## config.mk

```make
export PLATFORM = ihp-sg13g2
export DESIGN_NAME = truth_table_logic_engine
export DESIGN_NICKNAME = d
export VERILOG_FILES = /design/src/rtl/truth_table_logic_engine.sv
export SDC_FILE = /design/constraint.sdc
export NUM_CORES = 1
export LEC_CHECK = 0
export ABC_CLOCK_PERIOD_IN_PS = 1700
export BUFFER_PORTS_ARGS = -buffer_cell sg13g2_buf_2
export CAP_MARGIN = 10
export CORE_UTILIZATION = 50
export CTS_CLUSTER_SIZE = 7
export DETAILED_ROUTE_END_ITERATION = 16
export GPL_ROUTABILITY_DRIVEN = 0
export PLACE_DENSITY = 0.72
export SKIP_CTS_REPAIR_TIMING = 1
export SYNTH_ARGS = -nofsm -noshare
export SYNTH_HDL_FRONTEND = slang
export SYNTH_SLANG_ARGS = --single-unit
export TNS_END_PERCENT = 20
```

## constraint.sdc

```tcl
create_clock -name clk -period 1.7 [get_ports clk]
set_input_delay 0.34 -clock clk [delete_from_list [all_inputs] [get_ports clk]]
set_output_delay 0.34 -clock clk [all_outputs]
set_load 0.05 [all_outputs]
```

## src/rtl/truth_table_logic_engine.sv

```systemverilog
// N_CH independent N_IN-input Boolean functions held as runtime-loadable truth tables.
// Tables are double-buffered, evaluation sits behind a valid/ready handshake, and a sweep FSM counts ones per channel.
module truth_table_logic_engine #(
    parameter int                     N_IN       = 4,
    parameter int                     N_CH       = 2,
    parameter logic [(1<<N_IN)-1:0]   DEFAULT_TT = 16'h1714
) (
    input  logic                                  clk,
    input  logic                                  rst_n,
    input  logic                                  cfg_we,
    input  logic [((N_CH > 1) ? $clog2(N_CH) : 1)-1:0] cfg_ch,
    input  logic [(1<<N_IN)-1:0]                  cfg_tt,
    input  logic                                  cfg_commit,
    input  logic                                  in_valid,
    output logic                                  in_ready,
    input  logic [N_CH*N_IN-1:0]                  in_vec,
    output logic                                  out_valid,
    input  logic                                  out_ready,
    output logic [N_CH-1:0]                       out_vec,
    input  logic                                  sweep_start,
    output logic                                  sweep_busy,
    output logic                                  sweep_done,
    output logic [N_CH*(N_IN+1)-1:0]              sweep_ones
);

    localparam int TT_W  = 1 << N_IN;
    localparam int CNT_W = N_IN + 1;

    typedef enum logic [1:0] {
        IDLE = 2'd0,
        RUN  = 2'd1,
        DONE = 2'd2
    } state_t;

    state_t            state;
    logic [N_IN-1:0]   idx;
    logic              commit_pend;

    logic [TT_W-1:0]   shadow     [N_CH];
    logic [TT_W-1:0]   shadow_nxt [N_CH];
    logic [TT_W-1:0]   active     [N_CH];

    logic              cfg_hit;
    logic              do_commit;
    logic              xfer_p0;
    logic [N_CH-1:0]   lookup_p0;

    function automatic logic tt_lookup(input logic [TT_W-1:0] tt, input logic [N_IN-1:0] sel);
        return tt[sel];
    endfunction

    // Shadow write is merged before the commit so a same-cycle write+commit lands in the active set.
    always_comb begin
        cfg_hit = cfg_we && (int'(cfg_ch) < N_CH);
        for (int c = 0; c < N_CH; c++) begin
            shadow_nxt[c] = shadow[c];
            if (cfg_hit && (int'(cfg_ch) == c)) begin
                shadow_nxt[c] = cfg_tt;
            end
        end
    end

    // Commits arriving during a sweep are deferred to DONE so one sweep sees one table set.
    always_comb begin
        do_commit = 1'b0;
        case (state)
            IDLE:    do_commit = cfg_commit;
            DONE:    do_commit = cfg_commit || commit_pend;
            default: do_commit = 1'b0;
        endcase
    end

    always_ff @(posedge clk or negedge rst_n) begin
        if (!rst_n) begin
            for (int c = 0; c < N_CH; c++) begin
                shadow[c] <= DEFAULT_TT;
                active[c] <= DEFAULT_TT;
            end
        end else begin
            for (int c = 0; c < N_CH; c++) begin
                shadow[c] <= shadow_nxt[c];
                if (do_commit) begin
                    active[c] <= shadow_nxt[c];
                end
            end
        end
    end

    // Stage p0: handshake and table lookup against the tables as they stand before this edge.
    assign in_ready = (state == IDLE) && (!out_valid || out_ready);
    assign xfer_p0  = in_valid && in_ready;

    always_comb begin
        for (int c = 0; c < N_CH; c++) begin
            lookup_p0[c] = tt_lookup(active[c], in_vec[c*N_IN +: N_IN]);
        end
    end

    // Stage p1: output register, held while the consumer stalls.
    always_ff @(posedge clk or negedge rst_n) begin
        if (!rst_n) begin
            out_valid <= 1'b0;
            out_vec   <= '0;
        end else if (xfer_p0) begin
            out_valid <= 1'b1;
            out_vec   <= lookup_p0;
        end else if (out_ready) begin
            out_valid <= 1'b0;
        end
    end

    // Sweep FSM; sweep_ones doubles as the running accumulator and is cleared on RUN entry.
    always_ff @(posedge clk or negedge rst_n) begin
        if (!rst_n) begin
            state       <= IDLE;
            idx         <= '0;
            commit_pend <= 1'b0;
            sweep_busy  <= 1'b0;
            sweep_done  <= 1'b0;
            sweep_ones  <= '0;
        end else begin
            case (state)
                IDLE: begin
                    sweep_done <= 1'b0;
                    if (sweep_start && !out_valid) begin
                        state      <= RUN;
                        idx        <= '0;
                        sweep_busy <= 1'b1;
                        sweep_ones <= '0;
                    end
                end
                RUN: begin
                    for (int c = 0; c < N_CH; c++) begin
                        sweep_ones[c*CNT_W +: CNT_W] <= sweep_ones[c*CNT_W +: CNT_W]
                                                        + CNT_W'(tt_lookup(active[c], idx));
                    end
                    if (cfg_commit) begin
                        commit_pend <= 1'b1;
                    end
                    if (idx == '1) begin
                        state      <= DONE;
                        sweep_busy <= 1'b0;
                        sweep_done <= 1'b1;
                    end else begin
                        idx <= idx + 1'b1;
                    end
                end
                DONE: begin
                    state       <= IDLE;
                    sweep_done  <= 1'b0;
                    commit_pend <= 1'b0;
                end
                default: begin
                    state      <= IDLE;
                    sweep_busy <= 1'b0;
                    sweep_done <= 1'b0;
                end
            endcase
        end
    end

endmodule

```

## Word-level counts from Yosys, hierarchy flattened

Index checks and enable logic that the tools add are counted.
W data, S select, Z words.

- Multiplexer cells: 28
- Bitwise logic cells: 2
- Equal/unequal tests: 7
- $lt $le $gt $ge: 3
- Reductions and logical operators: 17
- Add/subtract/negate cells: 3

Operators with widths:

| kind | count |
|---|---|
| $mux W16 | 2 |
| $pmux W10 S2 | 1 |
| $bmux W1 S4 | 4 |
| $lt A4 B5 Y1 const B | 3 |
| $mux W1 | 11 |
| $add A5 B1 Y5 | 2 |
| $mux W10 | 1 |
| $mux W4 | 2 |
| $pmux W4 S2 | 1 |
| $ne A2 B2 Y1 const B | 3 |
| $reduce_and A2 Y1 | 3 |
| $reduce_and A3 Y1 | 2 |
| $reduce_bool A2 Y1 | 3 |
| $logic_and A1 B1 Y1 | 5 |
| $add A4 B1 Y4 const B | 1 |
| $eq A4 B4 Y1 const B | 1 |
| $mux W2 | 2 |
| $pmux W1 S2 | 2 |
| $pmux W2 S2 | 1 |
| $pmux W1 S3 | 1 |
| $eq A2 B1 Y1 const B | 1 |
| $eq A2 B2 Y1 const B | 1 |
| $logic_not A2 Y1 | 1 |
| $logic_or A1 B1 Y1 | 2 |
| other kinds (3) | 4 |

- Output and inout bits: 16
- Flip-flop bits (word level): 86
- Input bits: 32
- Logic and storage cells: 72

## Logic depth before layout (Yosys ltp)

Gate-level depths: netlist of run 1.

- Word-level depth: 5
- Depth in mapped cells: 8
- Mapped depth without buffers: 6

## Worst setup path after synthesis of run 1

OpenSTA, ideal clock, no wires.

- Kind: flip-flop to flip-flop
- Start: register out_valid
- End: register out_vec[0]
- Setup slack: 0.263 ns
- Arrival: 1.316 ns
- Buffers on the path: 0
- Required time: 1.579 ns
- Stages on the path, launching flop included: 5
- Period minus slack after synthesis: 1.437 ns
- Library setup time: 0.121 ns
- Cell sequence: dfrbpq_1 nor2b_1 nor3_1 nand2_1 mux2_1

- Longest elaborated chain between the ends: 4

RTL lines:

| element | RTL line | RTL |
|---|---|---|
| from (decl) | 17 | `output logic out_valid,` |
| from (signal assigned) | 102 | `out_valid <= 1'b0;` |
| from (signal assigned) | 105 | `out_valid <= 1'b1;` |
| from (signal assigned) | 108 | `out_valid <= 1'b0;` |
| $logic_not A1 Y1 | 90 | `assign in_ready = (state == IDLE) && (!out_valid \|\| out_ready);` |
| $logic_or A1 B1 Y1 | 90 |  |
| $logic_and A1 B1 Y1 | 90 |  |
| net in_ready | 15 | `output logic in_ready,` |
| $logic_and A1 B1 Y1 | 91 | `assign xfer_p0 = in_valid && in_ready;` |
| to (signal assigned) | 106 | `out_vec <= lookup_p0;` |
| to (decl) | 19 | `output logic [N_CH-1:0] out_vec,` |

The timed path passes the listed nets, and every way through them passes these cells.
A chain may end at the register's enable or synchronous reset.

## Final worst setup path of run 1

- Start: register idx[2]
- End: register sweep_ones[2]

- Longest elaborated chain between the ends: 4

RTL lines:

| element | RTL line | RTL |
|---|---|---|
| from (decl) | 36 | `logic [N_IN-1:0] idx;` |
| from (signal assigned) | 145 | `idx <= idx + 1'b1;` |
| $bmux W1 S4 | 49 | `return tt[sel];` |
| $mux W1 (not written as such) | 49 |  |
| $add A5 B1 Y5 | 135 | `+ CNT_W'(tt_lookup(active[c], idx));` |
| $pmux W10 S2 | 122 | `case (state)` |
| to (signal, indexed assignment) | 134 | `sweep_ones[c*CNT_W +: CNT_W] <= sweep_ones[c*CNT_W +: CNT_W]` |
| to (decl) | 23 | `output logic [N_CH*(N_IN+1)-1:0] sweep_ones` |

No other way between the ends. The select of a mux whose other input is x is not followed.

==> impl_metrics.ini, run 1 <==
[worst_setup_path]
critPathBufInv = 1
crit_arrival_ps = 1670
end_kind = flip-flop
r2r-start = idx[2]
cp_top_family = compound AO/OA/AOI/OAI gates
max_stage_delay_ps = 310
cp.required_ps = 1920
crit_chain = buf_1 > a21oi_1 > a221oi_1 > a22oi_1 > or4_1 > nand3_1
crit_type = reg -> reg
worst_setup_path_start_kind = flip-flop
endpoint = sweep_ones[2]
slowest_stage = dfrbpq_1
worst_r2r_endpoint = sweep_ones[2]
crit_cells = 6
r2r_cells = 6
startpoint = idx[2]
r2r_slack_ps = 250
crit_fanout = 8

[logic_synthesis]
postSynthAreaPerCell_um2 = 21.6
ys_ff_latch = 86
yosysWarningCount = 1
synth_area_mm2 = 0.00727
synth_nets = 368
postSynthCellCount = 336
synth_top_area_share_pct = 58.0
synthTopCellsByArea = dfrbpq_1 58%, mux2_1 11%, mux4_1 7.9%
synth_largest_area_cell = dfrbpq_1
synth.distinct_cells = 26
ys_seq_area_share_pct = 58.0

[worst_hold_path]
hp-start = cfg_tt[4]
min_path_type = in -> reg
holdPathStages = 2

[floorplan]
core.rowCount = 31
core_mm2 = 0.0141
die_x_um = 156
nWellTaps = 0
start_util_pct = 51.7
die_area_mm2 = 0.0242
die_y_um = 156
ios = 48

[route]
wirelength_metal2_mm = 6.15
via_per_inst = 6.45
routed_wl_mm = 12.0
routedWlPerCell_um = 28.4
vias = 2743
ant_nets = 0
drc = 0
metal4_length_um = 349
dr.pass1.iters = 4
dr.first_iter.drc_count = 124
routed-wl-metal3_mm = 5.55

[clock_network]
cts_buffers = 17
cts_root_buf = buf_4
cts_tree = done
clkTransAtPathRegs_ps = 40
clk_latency_ps = 330
clockBufferDepth = 2
h-tree-depth = 4
cts_sinks = 86

[grt]
antenna_found_initial = 0
overflow = 0
gr-usage-all-layers_pct = 7.15
grt_max_degree = 17
grt_pass1_wl_mm = 19.4
grt_pass1_vias = 2976

[finish]
layout_common_cells = 86 x dfrbpq_1, 51 x buf_2, 45 x mux2_1
fin_cells = 425
num_antenna_cells = 0
syn2layout_area_growth_pct = 12.6
drive_above_1_share_pct = 16.2
nets = 449
layout_commonest_cell = dfrbpq_1

[outcome]
violations = fanout limit
outcome = complete, but fails checks

[placed_design]
placedCellCount = 398
hpwl_mm = 9.32
io_buffers = 47

[sta]
worstMarginPinSlew_ps = 421
setup_tns_ps = 0
skew_ps = 4.41
slew_violations = 0
max-slew-margin-rel_pct = 83.2
drv_fanout = 1
fmax_ghz = 0.690
rsz0062_at_grt = false
period_share_pct = 85.2
layout_min_cycle_time_ps = 1450
setup_viol = 0
hold_violations = 0

[power_and_ir_drop]
seqPwrFrac_pct = 56.3
power.internal_mw = 5.22
clkPwrFrac_pct = 17.7
p_per_area_mw_per_mm2 = 862
ir_drop_mv = 9.53
p_comb_share_pct = 26.1
leakage_nw = 422
swShare_pct = 25.9
switching_power_mw = 1.83

[job]
maxCapViolations = 0
==> power by group through the flow <==
stage	sequential (mW)	combinational [mW]	clock, mW
floorplan	4.11	1.27	0
global route	4.03	2.01	1.35
detailed placement	4.00	1.83	0
CTS	3.97	1.84	1.27
finish	3.97	1.84	1.25
global placement	3.98	1.78	0
==> cells in the mapped netlist, drive strengths merged <==
library cell	number
dfrbpq	86
mux2	45
o21ai	40
nand2	33
inv	24
buf	19
mux4	15
a21oi	12
nand2b	10
nor2	10
and2	7
nand3	7
nor2b	7
a22oi	6
a221oi	4
a21o	2
nor3	2
or2	2
or4	2
nand4	1
or3	1
xnor2	1
==> how the worst min path moves through the flow <==
stage / end / slack (ps)
2_1_floorplan: shadow[24] / 270
3_3_place_gp: sweep_busy / 280
5_1_grt: shadow[26] / 170
4_1_cts: shadow[4] / 180
3_5_place_dp: sweep_done / 290
6_report: shadow[4] / 190
==> per-stage QoR <==
step | hold slack (ps) | instance area (um2) | worst slack [ps] | power [mW] | utilization [%]
floorplan | 270 | 7270 | 263 | 5.37 | -
global placement | 283 | 7740 | 332 | 5.77 | 55.0
detailed placement | 286 | 7740 | 291 | 5.83 | 55.0
CTS | 176 | 8180 | 277 | 7.09 | 58.2
global route | 168 | 8180 | 154 | 7.40 | 58.2
finish | 190 | 8180 | 251 | 7.05 | 58.2
==> cells by family (layout without fill, tap and decap cells) <==
kind of cell | Yosys count | in the layout | synth area share, %
and+or+nand+nor | 82 | 82 | 9.38
AOI/OAI and AO/OA | 64 | 64 | 8.53
muxes | 60 | 60 | 19.1
xor gates and xnor gates | 1 | 1 | 0.200
DFF | 86 | 86 | 58.0
buffers and inverters | 43 | 132 | 4.84
==> flip-flops by register name, indices dropped and copies added, names as in the netlist <==
name and flops:
active 32, shadow 32, sweep_ones 10, idx 4, out_vec 2, state 2, commit_pend 1, out_valid 1
sweep_busy 1, sweep_done 1
==> area by class of cell <==
type,instances,area (um2)
Sequential cell,86,4210
Inverter,24,131
Clock buffer,17,392
Clock inverter,10,54.4
Fill cell,707,5880
Multi-Input combinational cell,207,2710
Timing Repair Buffer,81,688
==> metal layers <==
metal   GRT usage, %  part of all wire (%)  up-vias
Metal5             0                     0        -
Metal2          17.8                    51     1245
Metal3          11.4                    46       67
Metal4        0.0568                   2.9        0
Metal1             -                     -     1431
==> worst register-to-register path, stage delays in order (launching register included) <==
cell      delay (ps)
dfrbpq_1         310
buf_1            210
a21oi_1          100
a221oi_1         210
a22oi_1          240
or4_1            210
nand3_1           50
(Power assumes the default switching activity.)
==> run 2: changes to the inputs <==
--- a/config.mk
+++ b/config.mk
@@ -8,11 +8,11 @@
 export ABC_CLOCK_PERIOD_IN_PS = 1700
 export BUFFER_PORTS_ARGS = -buffer_cell sg13g2_buf_2
 export CAP_MARGIN = 10
-export CORE_UTILIZATION = 50
+export CORE_UTILIZATION = 54
 export CTS_CLUSTER_SIZE = 7
 export DETAILED_ROUTE_END_ITERATION = 16
 export GPL_ROUTABILITY_DRIVEN = 0
-export PLACE_DENSITY = 0.72
+export PLACE_DENSITY = 0.77
 export SKIP_CTS_REPAIR_TIMING = 1
 export SYNTH_ARGS = -nofsm -noshare
 export SYNTH_HDL_FRONTEND = slang
==> run 2 against run 1 <==
Against the previous run: the flow still finishes with violations (fanout limit); sequential power about the same; combinational power about the same; clock power hardly changed; non-clock buffer count increased by 1; highest routed layer is now Metal5.
==> impl_metrics.ini, run 2 (same netlist as run 1, synthesis figures left out) <==
[finish]
post-route-util_pct = 62.4
largestRegisters = active (32), shadow (32), sweep_ones (10)
syn2layout_area_growth_pct = 12.7
num_antenna_cells = 0
nets = 450
multiInputGateArea_mm2 = 0.00271
seqCellArea_mm2 = 0.00421
n_fill_cell = 618
drive_above_1_share_pct = 16.4
layout_common_cells = 86 x dfrbpq_1, 52 x buf_2, 45 x mux2_1
layout_commonest_cell = dfrbpq_1

[worst_setup_path]
crit_cells = 6
startpoint = idx[2]
r2r-start = idx[2]
r2r_cells = 6
crit_arrival_ps = 1630
crit_type = reg -> reg
cp_top_family = multiplexers
cp.required_ps = 1920
slowest_stage = dfrbpq_1
worst_r2r_endpoint = sweep_ones[9]
end_kind = flip-flop
critPathBufInv = 1
r2r_slack_ps = 290
worst_setup_path_start_kind = flip-flop
crit_chain = buf_2 > mux4_1 > mux4_1 > nand3_1 > or4_1 > nand3_1
endpoint = sweep_ones[9]
max_stage_delay_ps = 260
crit_fanout = 8

[worst_hold_path]
holdPathStages = 2
hp-start = cfg_tt[10]
min_path_type = in -> reg

[sta]
slew_violations = 0
postLayoutSetupSlackWorst_ps = 289
worstMarginPinSlew_ps = 259
hold_violations = 0
setup_viol = 0
drv_fanout = 1
skew_ps = 4.41
layout_min_cycle_time_ps = 1410
rsz0062_at_grt = false
period_share_pct = 83.0
setup_tns_ps = 0
fmax_ghz = 0.709
max-slew-margin-rel_pct = 89.7

[route]
dr.first_iter.drc_count = 110
vias = 2719
routed-wl-metal3_mm = 5.54
wirelength_metal2_mm = 6.10
drc = 0
dr.pass1.iters = 4
routed_wl_mm = 12.0
via_per_inst = 6.38
ant_nets = 0
metal4_length_um = 323
routedWlPerCell_um = 28.1

[grt]
grt_max_degree = 17
gr-usage-all-layers_pct = 7.65
grt_pass1_vias = 2863
antenna_found_initial = 0
overflow = 0
grt_pass1_wl_mm = 19.0

[clock_network]
clk_latency_ps = 340
cts_buffers = 17
clkTransAtPathRegs_ps = 30
clockBufferDepth = 2
cts_root_buf = buf_4
h-tree-depth = 4
cts_tree = done
cts_sinks = 86

[placed_design]
io_buffers = 47
preCtsSetupSlack_ps = 325
hpwl_mm = 9.29

[floorplan]
start_util_pct = 55.4
ios = 48
die_x_um = 151
nWellTaps = 0
die_area_mm2 = 0.0228
core_mm2 = 0.0131
die_y_um = 151
core.rowCount = 30

[power_and_ir_drop]
leakage_nw = 367
p_per_area_mw_per_mm2 = 859
ir_drop_mv = 5.47

[outcome]
outcome = complete, but fails checks
violations = fanout limit

[job]
maxCapViolations = 0
run 2: cell types whose count changed in the layout (fill, tap and decap cells not counted):
cell   before  now
buf_2      51   52
run 2: area by class of cell:
class | instances | area share [%]
flip-flops and latches | 86 | 51.4
multi-input cells | 207 | 33.0
repair buffers | 82 | 8.50
clock buffers | 17 | 4.78
inverters | 24 | 1.59
clock inverters | 10 | 0.664
run 2: layer usage:
metal	vias up	part of all wire (%)	global-route usage, %
Metal5	-	0.092	0
Metal4	2	2.7	0
Metal3	50	46	12.6
Metal2	1233	51	18.7
Metal1	1434	-	-
run 2: how the worst min path moves through the flow:
stage	end	slack, ps
floorplan	shadow[24]	270
global placement	sweep_ones[4]	280
detailed placement	shadow[24]	290
CTS	shadow[24]	160
global route	shadow[28]	150
finish	shadow[26]	180
run 2: per-stage QoR:
step           power (mW)  area, um2  cells  hold WS (ps)
3_3_place_gp         5.76       7750    399           280
2_1_floorplan        5.37       7270    336           270
5_1_grt              7.37       8190    426           154
3_5_place_dp         5.82       7750    399           290
6_report             7.04       8190    426           177
4_1_cts              7.08       8190    426           161
run 2: worst reg2reg max path: cells and delay by family, from the launching register on:
family	cells	stage delay, ps
muxes	2	440
and+or+nand+nor	3	410
DFF	1	260
buffers and inverters	1	180
run 2: power breakdown:
part	internal (mW)	total, mW	switching, mW
combinational	0.861	1.85	0.987
clock	0.728	1.25	0.520
sequential	3.63	3.94	0.306
